$ cat src/rtl/pc_io_controller.sv
// pc_io_controller
//   Stalls the processor on I/O instructions until the user presses Enter.
//   Each accepted press advances exactly one I/O instruction.
//   The FSM debounces Enter and then waits for it to be released, so holding
//   the button does not run through several I/O instructions.
//
// Ports
//   clk, reset        rising-edge clock; synchronous active-low reset
//   Enter             raw user button (active-high)
//   Input/Output/Halt decoded class of the current instruction
//   sw_data           switch value, sampled into in_data while waiting
//   reg_data          register value, latched into disp_data on Output accept
//   pc_en / stall     PC load enable and its complement
//   in_data/in_valid  switch sample and its register-file write enable
//   disp_data/_valid  display register and one-cycle update strobe
//   waiting / halted  status: awaiting a press / processor stopped
module pc_io_controller #(
  parameter int DATA_WIDTH      = 32,
  parameter int DEBOUNCE_CYCLES = 6
) (
  input  logic                  clk,
  input  logic                  reset,
  input  logic                  Enter,
  input  logic                  Input,
  input  logic                  Output,
  input  logic                  Halt,
  input  logic [DATA_WIDTH-1:0] sw_data,
  input  logic [DATA_WIDTH-1:0] reg_data,
  output logic                  pc_en,
  output logic                  stall,
  output logic [DATA_WIDTH-1:0] in_data,
  output logic                  in_valid,
  output logic [DATA_WIDTH-1:0] disp_data,
  output logic                  disp_valid,
  output logic                  waiting,
  output logic                  halted
);

  localparam int CW = (DEBOUNCE_CYCLES > 1) ? $clog2(DEBOUNCE_CYCLES) : 1;
  // count value on the last high sample needed for acceptance
  localparam logic [CW-1:0] CNT_LAST = CW'(DEBOUNCE_CYCLES - 1);

  typedef enum logic [2:0] {
    RUN,
    WAIT_PRESS,
    DEBOUNCE,
    WAIT_RELEASE,
    HALTED
  } state_e;

  state_e                  state_q, state_d;
  logic [CW-1:0]           count_q, count_d;
  logic                    op_in_q, op_in_d;
  logic [DATA_WIDTH-1:0]   in_data_q;
  logic [DATA_WIDTH-1:0]   disp_data_q;
  logic                    disp_valid_q;
  logic                    pc_en_raw;
  logic                    accept;
  logic                    in_wait;

  // Next-state and PC enable
  always_comb begin
    state_d   = state_q;
    count_d   = count_q;
    op_in_d   = op_in_q;
    pc_en_raw = 1'b0;
    accept    = 1'b0;
    case (state_q)
      RUN: begin
        if (Halt) begin
          state_d = HALTED;
        end else if (Input || Output) begin
          // Input wins when both are decoded together
          state_d = WAIT_PRESS;
          op_in_d = Input;
        end else begin
          pc_en_raw = 1'b1;
        end
      end
      WAIT_PRESS: begin
        if (Enter) begin
          state_d = DEBOUNCE;
          count_d = CW'(1);
        end
      end
      DEBOUNCE: begin
        if (!Enter) begin
          // any low sample restarts the debounce window
          state_d = WAIT_PRESS;
          count_d = '0;
        end else if (count_q == CNT_LAST) begin
          accept    = 1'b1;
          pc_en_raw = 1'b1;
          state_d   = WAIT_RELEASE;
          count_d   = '0;
        end else begin
          count_d = count_q + CW'(1);
        end
      end
      WAIT_RELEASE: begin
        if (!Enter) state_d = RUN;
      end
      HALTED: begin
        state_d = HALTED;
      end
      default: begin
        state_d = RUN;
        count_d = '0;
      end
    endcase
  end

  assign in_wait = (state_q == WAIT_PRESS) || (state_q == DEBOUNCE);

  always_ff @(posedge clk) begin
    if (!reset) begin
      state_q      <= RUN;
      count_q      <= '0;
      op_in_q      <= 1'b0;
      in_data_q    <= '0;
      disp_data_q  <= '0;
      disp_valid_q <= 1'b0;
    end else begin
      state_q      <= state_d;
      count_q      <= count_d;
      op_in_q      <= op_in_d;
      // keep tracking the switches while the user may still change them
      if (in_wait) in_data_q <= sw_data;
      disp_valid_q <= accept && !op_in_q;
      if (accept && !op_in_q) disp_data_q <= reg_data;
    end
  end

  // reset gates the combinational strobes so an aborted operation never fires
  assign pc_en      = reset && pc_en_raw;
  assign stall      = !pc_en;
  assign in_valid   = reset && accept && op_in_q;
  assign in_data    = in_data_q;
  assign disp_data  = disp_data_q;
  assign disp_valid = disp_valid_q;
  assign waiting    = in_wait;
  assign halted     = (state_q == HALTED);

endmodule

$ cat config.mk
export PLATFORM = ihp-sg13g2
export DESIGN_NAME = pc_io_controller
export DESIGN_NICKNAME = d
export VERILOG_FILES = /design/src/rtl/pc_io_controller.sv
export SDC_FILE = /design/constraint.sdc
export NUM_CORES = 1
export LEC_CHECK = 0
export ABC_AREA = 1
export ABC_CLOCK_PERIOD_IN_PS = 1000
export BUFFER_PORTS_ARGS = -buffer_cell sg13g2_buf_2
export CAP_MARGIN = 0
export CORE_UTILIZATION = 45
export CTS_CLUSTER_DIAMETER = 120
export CTS_CLUSTER_SIZE = 8
export DETAILED_ROUTE_END_ITERATION = 10
export PLACE_DENSITY = 0.85
export SLEW_MARGIN = 30
export SYNTH_ARGS = -nofsm -noshare
export SYNTH_HDL_FRONTEND = slang
export SYNTH_SLANG_ARGS = --single-unit
$ cat constraint.sdc
create_clock -name clk -period 1 [get_ports clk]
set_clock_uncertainty 0.15 [all_clocks]
set_input_delay 0.2 -clock clk [delete_from_list [all_inputs] [get_ports clk]]
set_output_delay 0.2 -clock clk [all_outputs]
set_load 0.1 [all_outputs]
==> metrics.txt, run 1 <==
htree depth=4; Clock Path Buffers=2; starting density of the core=0.468; Post-Syn Instances=355; CTS Sinks=72; Placed Cells=609; sequential share of the synthesized area=0.570; Worst endpoint, post-GRT repair=stall; Error=[ERROR DPL-0033] detailed placement checks failed during check placement.; Synth cell types=20; clock root buffer master=buf_4; biggest area consumer among synthesized cells=dfrbpq_1; Yosys reg bits=72; post-place setup slack=-240 ps; initial antenna violation count=0; synthesized area=6190 um^2; Worst EP Category=top-level output; largest net degree at the start of global routing=17; # rows=30; Exit stage=5_1_grt; HPWL Detailed=11,400 um; outcome=did not finish; Port Buf Inserts=139; Synth top area share=0.570; top cells by area, synth=dfrbpq_1 57%, nor3_2 8.2%, a21oi_1 5.9%, nor2_1 5.6%, nor2_2 5.3%; syn avg cell area=17.4 um^2; Num CTS Buffers=17; Die Span X=152 um; GP Congestion=0.580; Die Y=152 um; synth warn=1; IO Count=140
[synthesized netlist by cell type]
master and n:
a21oi_1 40, a22oi_1 1, buf_1 6, buf_2 6, buf_4 5, buf_8 5, dfrbpq_1 72, inv_1 44
inv_2 1, inv_4 1, nand2_1 14, nand3_1 9, nor2_1 48, nor2_2 30, nor2b_1 1, nor3_1 5
nor3_2 31, o21ai_1 34, or2_1 1, tiehi 1
[timing repair]
| item | 4_1_cts |
|---|---|
| endpoints found under the hold margin | 66 |
| endpoints found under the setup margin | 140 |
| pin swaps | 7 |
| setup buffers | 10 |
| hold buffers | 65 |
| gates resized for setup | 116 |
[per-stage QoR]
stage	hold WS [ps]	area, um^2	utilization	TNS, ps
4_1_cts	-4.56	11000	0.830	-26340
3_5_place_dp	147	8550	0.647	-11720
3_3_place_gp	146	8550	0.647	-8640
2_1_floorplan	136	6890	-	-6540
[cell families after synthesis]
logic type             after synthesis  synth area share
buffers and inverters               68            0.0882
DFF                                 72             0.570
and+or+nand+nor                    139             0.231
AOI/OAI and AO/OA                   75             0.110
other                                1           0.00117
==> run 2, diff against run 1 <==
- ABC_CLOCK_PERIOD_IN_PS: 1000 -> 1300
- CORE_UTILIZATION: 45 -> 40
- CTS_CLUSTER_DIAMETER: 120 -> unset
- CTS_CLUSTER_SIZE: 8 -> unset
- PLACE_DENSITY: 0.85 -> unset
- PLACE_DENSITY_LB_ADDON: unset -> 0.15
- clock period: 1 -> 1.3 ns (I/O delays scaled with it)
==> run 2 against run 1 <==
Effect of this change: the flow now finishes, with violations (max-fanout violations, negative setup slack); area after synthesis unchanged; synthesized cell count unchanged.
==> metrics.txt, run 2 <==
core area=15,000 um^2; initial antenna violation count=0; crit path DAT=1150 ps; DR WL/cell=20.9 um; Final Worst Setup Slack=-262 ps; routed wire length=14,900 um; Port Buf Inserts=139 (unchanged); final count of hold timing violations=0; Metal2 WL=8360 um; Routed Antenna Nets=0; final setup fails=10; Vias/cell=4.73; worst-margin pin slew=251 ps; class of the worst hold path=in -> reg; Post-Syn Instances=355 (unchanged); starting density of the core=0.413 (-0.0548); Comb pwr share=0.210; max-fanout violation count=1; # diodes=0; most common cell after layout, fill and taps aside=buf_2; crit-path max FO=3; Clock power frac=0.263; cell with the most instances after synthesis=dfrbpq_1; fraction of layout cells with a size suffix above 1=0.387; clock root buffer master=buf_4; top cells by area, synth=dfrbpq_1 57%, nor3_2 8.2%, a21oi_1 5.9%, nor2_1 5.6%, nor2_2 5.3%; Max Slew Vio Count=0; failing checks=max-fanout violations, negative setup slack; Num CTS Buffers=17 (unchanged); minimum clock period=1560 ps; worst-skew pair later-pin latency=330 ps; power density over the cells=601 nW/um^2; sequential share of the synthesized area=0.570 (unchanged); die area=25,400 um^2; vias in the first global route=3,625; Iter 0 DRT Violations=151; drt pass-1 iters=4; TritonCTS clock tree=done; Die Y=159 um (+4.7%); DR WL Metal4=284 um; crit path kind=reg -> out; Post-DP Area=8250 um^2 (-3.6%); CTS Sinks=72 (unchanged); GR Overflow Total=0; DRC violations left=0; synth warn=1 (unchanged); Detail Route Metal3 WL=6230 um; Synth-to-Final Area Change=67.1%; IO Count=140 (unchanged); tap cells=0; Filler Cells Inserted=695; largest net degree at the start of global routing=17; Peak Freq=640 MHz; Max-Cap Viols=0; Synth top area share=0.570 (unchanged); Slew headroom=0.900; crit path capture type=output pin; Seq pwr share=0.527; prevailing post-synth register cell=dfrbpq_1; post-place setup slack=-11.3 ps (+229 ps); clock-pin slew on the worst setup and hold paths=30 ps; biggest area consumer among synthesized cells=dfrbpq_1; NetSw=0.00153 W; Net count, final=767; RSZ-0062 raised after global routing=yes; htree depth=4 (unchanged); synthesized area=6190 um^2 (unchanged); Clock Path Buffers=2 (unchanged); outcome=complete, but fails checks; final clock period utilization by the worst path=1.20; Crit path required time=890 ps; switching share of power=0.246; Yosys reg bits=72 (unchanged); Synth cell types=20 (unchanged); Setup TNS=-1060 ps; syn avg cell area=17.4 um^2 (unchanged); Peak VDD IR=6.91 mV; GP Congestion=0.540 (-7.0%); Global Route Usage Sum=0.0815; HPWL Detailed=10,400 um (-9.1%); Die Span X=159 um (+4.7%); # rows=32 (+6.7%); Vias=3,355; synth cell count leaders=72 x dfrbpq_1, 48 x nor2_1, 44 x inv_1; post-route cell area=10,300 um^2; Startpoint Class=register; Pleak=385 nW; first-pass GRT wire length=23,700 um; DR top layer=Metal4; final cell utilization of the core=0.691; worst hold slack=24.8 ps; Int Pwr=0.00468 W; commonest non-fill, non-tap cells in the layout=144 x buf_2, 72 x tiehi, 69 x dfrbpq_1, 69 x dlygate4sd3_1, 48 x inv_1
run 2: cell counts after synthesis:
No cell type changed its count.
run 2: layer usage:
metal,track usage,vias to the layer above
Metal2,0.220,1470
Metal5,0,-
Metal3,0.117,57
Metal1,-,1828
Metal4,0.00178,0
run 2: timing repair:
| item | CTS | global route |
|---|---|---|
| setup endpoints to repair | 16 | 68 |
| hold buffers | 68 | 1 |
| resized for setup | 27 | 32 |
| pin swaps | 5 | 13 |
| hold endpoints to repair | 66 | 1 |
| setup buffers | 24 | 11 |
run 2: path summary, 6_finish.rpt:
check | from | endpoint | slack, ps | depth (start not counted)
setup / recovery | state_q[1] | stall | -260 | 8
hold / removal | Halt | state_q[2] | 20 | 3
setup reg to reg | state_q[1] | state_q[1] | -140 | 14
hold reg to reg | disp_data[25] | disp_data[25] | 160 | 2
run 2: logic make-up after synthesis:
group           share of synthesized area
buf+inv                            0.0882
simple gates                        0.231
other cells                       0.00117
compound gates                      0.110
flops                               0.570
run 2: area by class of cell:
type | instances | area [um^2] | area share
Sequential cell | 72 | 3530 | 0.342
Timing Repair Buffer | 274 | 3330 | 0.322
Multi-Input combinational cell | 214 | 2190 | 0.212
Tie cell | 72 | 523 | 0.0505
Clock buffer | 24 | 443 | 0.0428
Inverter | 46 | 287 | 0.0277
Clock inverter | 8 | 43.5 | 0.00421
run 2: through the flow:
| step | instances | power (W) |
|---|---|---|
| 3_3_place_gp | 584 | 0.00434 |
| 3_5_place_dp | 585 | 0.00436 |
| 4_1_cts | 708 | 0.00619 |
| 2_1_floorplan | 426 | 0.00406 |
| 6_report | 710 | 0.00622 |
| 5_1_grt | 710 | 0.00644 |
run 2: worst max-delay path, stage by stage (launching register included):
cell and delay, ps:
dfrbpq_2 200, inv_2 40, nor3_2 90, inv_2 60, nor2_2 70, nand2_2 70
a21oi_2 150, inv_4 60, buf_16 90
run 2: power by group through the flow:
stage | clock network, W | registers (W) | logic [W]
floorplan | 0 | 0.00376 | 0.000300
global placement | 0 | 0.00330 | 0.00105
detailed placement | 0 | 0.00330 | 0.00106
CTS | 0.00169 | 0.00327 | 0.00122
global route | 0.00178 | 0.00328 | 0.00138
finish | 0.00164 | 0.00327 | 0.00131
Note: power is estimated with default switching activity, not from simulation.
==> run 3, diff against run 2 <==
- ABC_CLOCK_PERIOD_IN_PS: 1300 -> 1360
- clock period: 1.3 -> 1.36 ns (I/O delays scaled with it)
==> run 3 against run 2 <==
Effect of this change: the run still ends with max-fanout violations, negative setup slack unresolved; clock power is 9% lower; cell count is 2.5% lower; worst hold slack better by 13 ps; combinational power is 11% lower; non-clock buffer count is 11 lower; die area stayed put; core utilization is 1.9 points lower; wire length is 2.7% lower.
==> metrics.txt, run 3 (synthesized netlist as in run 2, its figures left out) <==
outcome=complete, but fails checks; failing checks=max-fanout violations, negative setup slack; Seq pwr share=0.540 (+0.013); post-route cell area=10,100 um^2 (-2.8%); Cell Count, Final, Fillers Out=692 (-2.5%); crit-path max FO=3 (unchanged); tap cells=0 (unchanged); WP buf/inv=5 (+1); Detail Route Metal3 WL=6260 um (+0.56%); worst-skew pair later-pin latency=330 ps (about the same); worst-path cell chain=inv_2, nor3_2, inv_2, buf_1, nor2_2, nand2_2, a21oi_2, inv_4, buf_16; TritonCTS clock tree=done; Slowest-stage cell, CP=dfrbpq_2; final clock period utilization by the worst path=1.22; crit path capture type=output pin; Peak Freq=602 MHz; Die Y=159 um (unchanged); die area=25,400 um^2 (unchanged); Clock power frac=0.258 (-0.005); most common cell after layout, fill and taps aside=buf_2; CP dominant cell by count=inv_2; power density over the cells=575 nW/um^2 (-4.4%); Port Buf Inserts=139 (unchanged); class of the worst hold path=in -> reg; worst-margin pin slew=229 ps (-21.2 ps); minimum clock period=1660 ps; Routed Antenna Nets=0 (unchanged); Post-DP Area=8210 um^2 (-0.42%); Iter 0 DRT Violations=117 (-23%); fraction of layout cells with a size suffix above 1=0.380 (-0.00727); Peak VDD IR=10.9 mV (+58%); Pleak=396 nW (+2.9%); hold_sp=Halt; FF-to-FF Start=state_q[1]; clock-pin slew on the worst setup and hold paths=30 ps (about the same); Global Route Usage Sum=0.0781 (-0.00339); switching share of power=0.247 (+0.000329); clock root buffer master=buf_4; max-fanout violation count=1 (unchanged); GR Overflow Total=0 (unchanged); # diodes=0 (unchanged); starting density of the core=0.413 (unchanged); Metal2 WL=7850 um (-6.1%); Synth-to-Final Area Change=62.4%; Power Total=0.00578 W (-7.0%); Max-Cap Viols=0 (unchanged); final setup fails=33 (+23); Vias=3,307 (-1.4%); NetSw=0.00143 W (-6.9%); final count of hold timing violations=0 (unchanged); vias in the first global route=3,593 (-0.88%); GP Congestion=0.540 (+0.11%); # rows=32 (unchanged); DR WL/cell=20.9 um (-0.13%); routed wire length=14,500 um (-2.7%); largest net degree at the start of global routing=17 (unchanged); Comb pwr share=0.201 (-0.009); HPWL Detailed=10,300 um (-1.4%); drt pass-1 iters=4 (unchanged); Setup TNS=-1810 ps (-755 ps); CP peak stage delay=200 ps (about the same); DR top layer=Metal4; Slew headroom=0.908 (+0.00845); core area=15,000 um^2 (unchanged); crit path from=state_q[1]; IO Count=140 (unchanged); Vias/cell=4.78 (+1.1%); Max Slew Vio Count=0 (unchanged); Placed Cells=581 (-0.68%); Net count, final=756 (-1.4%); DRC violations left=0 (unchanged); crit path DAT=1240 ps (+90 ps); htree depth=4 (unchanged); Int Pwr=0.00435 W (-7.1%); DR WL Metal4=364 um (+28%); Num CTS Buffers=17 (unchanged); CTS Sinks=72 (unchanged); first-pass GRT wire length=22,900 um (-3.6%); crit path kind=reg -> out; Final Worst Setup Slack=-300 ps (-37.8 ps); Clock Path Buffers=2 (unchanged); initial antenna violation count=0 (unchanged); commonest non-fill, non-tap cells in the layout=148 x buf_2, 72 x tiehi, 71 x dfrbpq_1, 67 x dlygate4sd3_1, 48 x inv_1; Crit path required time=940 ps (+50 ps); Startpoint Class=register; Die Span X=159 um (unchanged); Top Family by Delay on Critical Path=buffers and inverters; RSZ-0062 raised after global routing=yes
==> run 3: cell count changes in the layout (fill, tap and decap cells not counted), sizes merged <==
cell,before,now
buf,229,213
dlygate4sd3,69,67
==> run 3: power by group through the flow <==
| stage | combinational (W) | clock [W] | sequential, W |
|---|---|---|---|
| 2_1_floorplan | 0.000287 | 0 | 0.00360 |
| 3_5_place_dp | 0.000992 | 0 | 0.00315 |
| 5_1_grt | 0.00123 | 0.00163 | 0.00313 |
| 6_report | 0.00116 | 0.00149 | 0.00312 |
| 3_3_place_gp | 0.000982 | 0 | 0.00315 |
| 4_1_cts | 0.00114 | 0.00154 | 0.00312 |
==> run 3: routing by layer <==
layer | track usage | vias up
Metal1 | - | 1798
Metal2 | 0.193 | 1465
Metal3 | 0.122 | 44
Metal4 | 0.00586 | 0
Metal5 | 0 | -
==> run 3: path summary, 6_finish.rpt <==
kind,cells past startpoint,slack [ps],to
worst max-delay path,9,-300,stall
worst max register to register,12,-70,disp_data[25]
worst min-delay path,3,40,state_q[2]
worst min register to register,2,170,op_in_q
==> run 3: layout make-up <==
cell class                      count  area, um^2
Tie cell                           72         523
Multi-Input combinational cell    214        2180
Sequential cell                    72        3530
Inverter                           46         279
Timing Repair Buffer              263        3110
Fill cell                         709        4920
Clock inverter                      8        43.5
Clock buffer                       17         392
==> run 3: worst min-delay path, stage by stage <==
cell and delay [ps]:
buf_2 60, nor2_1 90, nor3_1 60
==> run 3: through the flow <==
step | utilization | setup WS, ps | hold slack, ps
global placement | 0.548 | 48.7 | 146
detailed placement | 0.548 | 25.9 | 147
finish | 0.671 | -300 | 38.1
CTS | 0.661 | -247 | 28.9
floorplan | - | -208 | 136
global route | 0.671 | -403 | 26.0
==> run 3: what timing repair did <==
| item | CTS | global route |
|---|---|---|
| endpoints found under the hold margin | 68 | 1 |
| setup buffers | 17 | 10 |
| gates cloned | 0 | 0 |
| gates resized for setup | 8 | 28 |
| pin swaps | 6 | 9 |
| endpoints found under the setup margin | 5 | 63 |
| hold buffers | 67 | 1 |
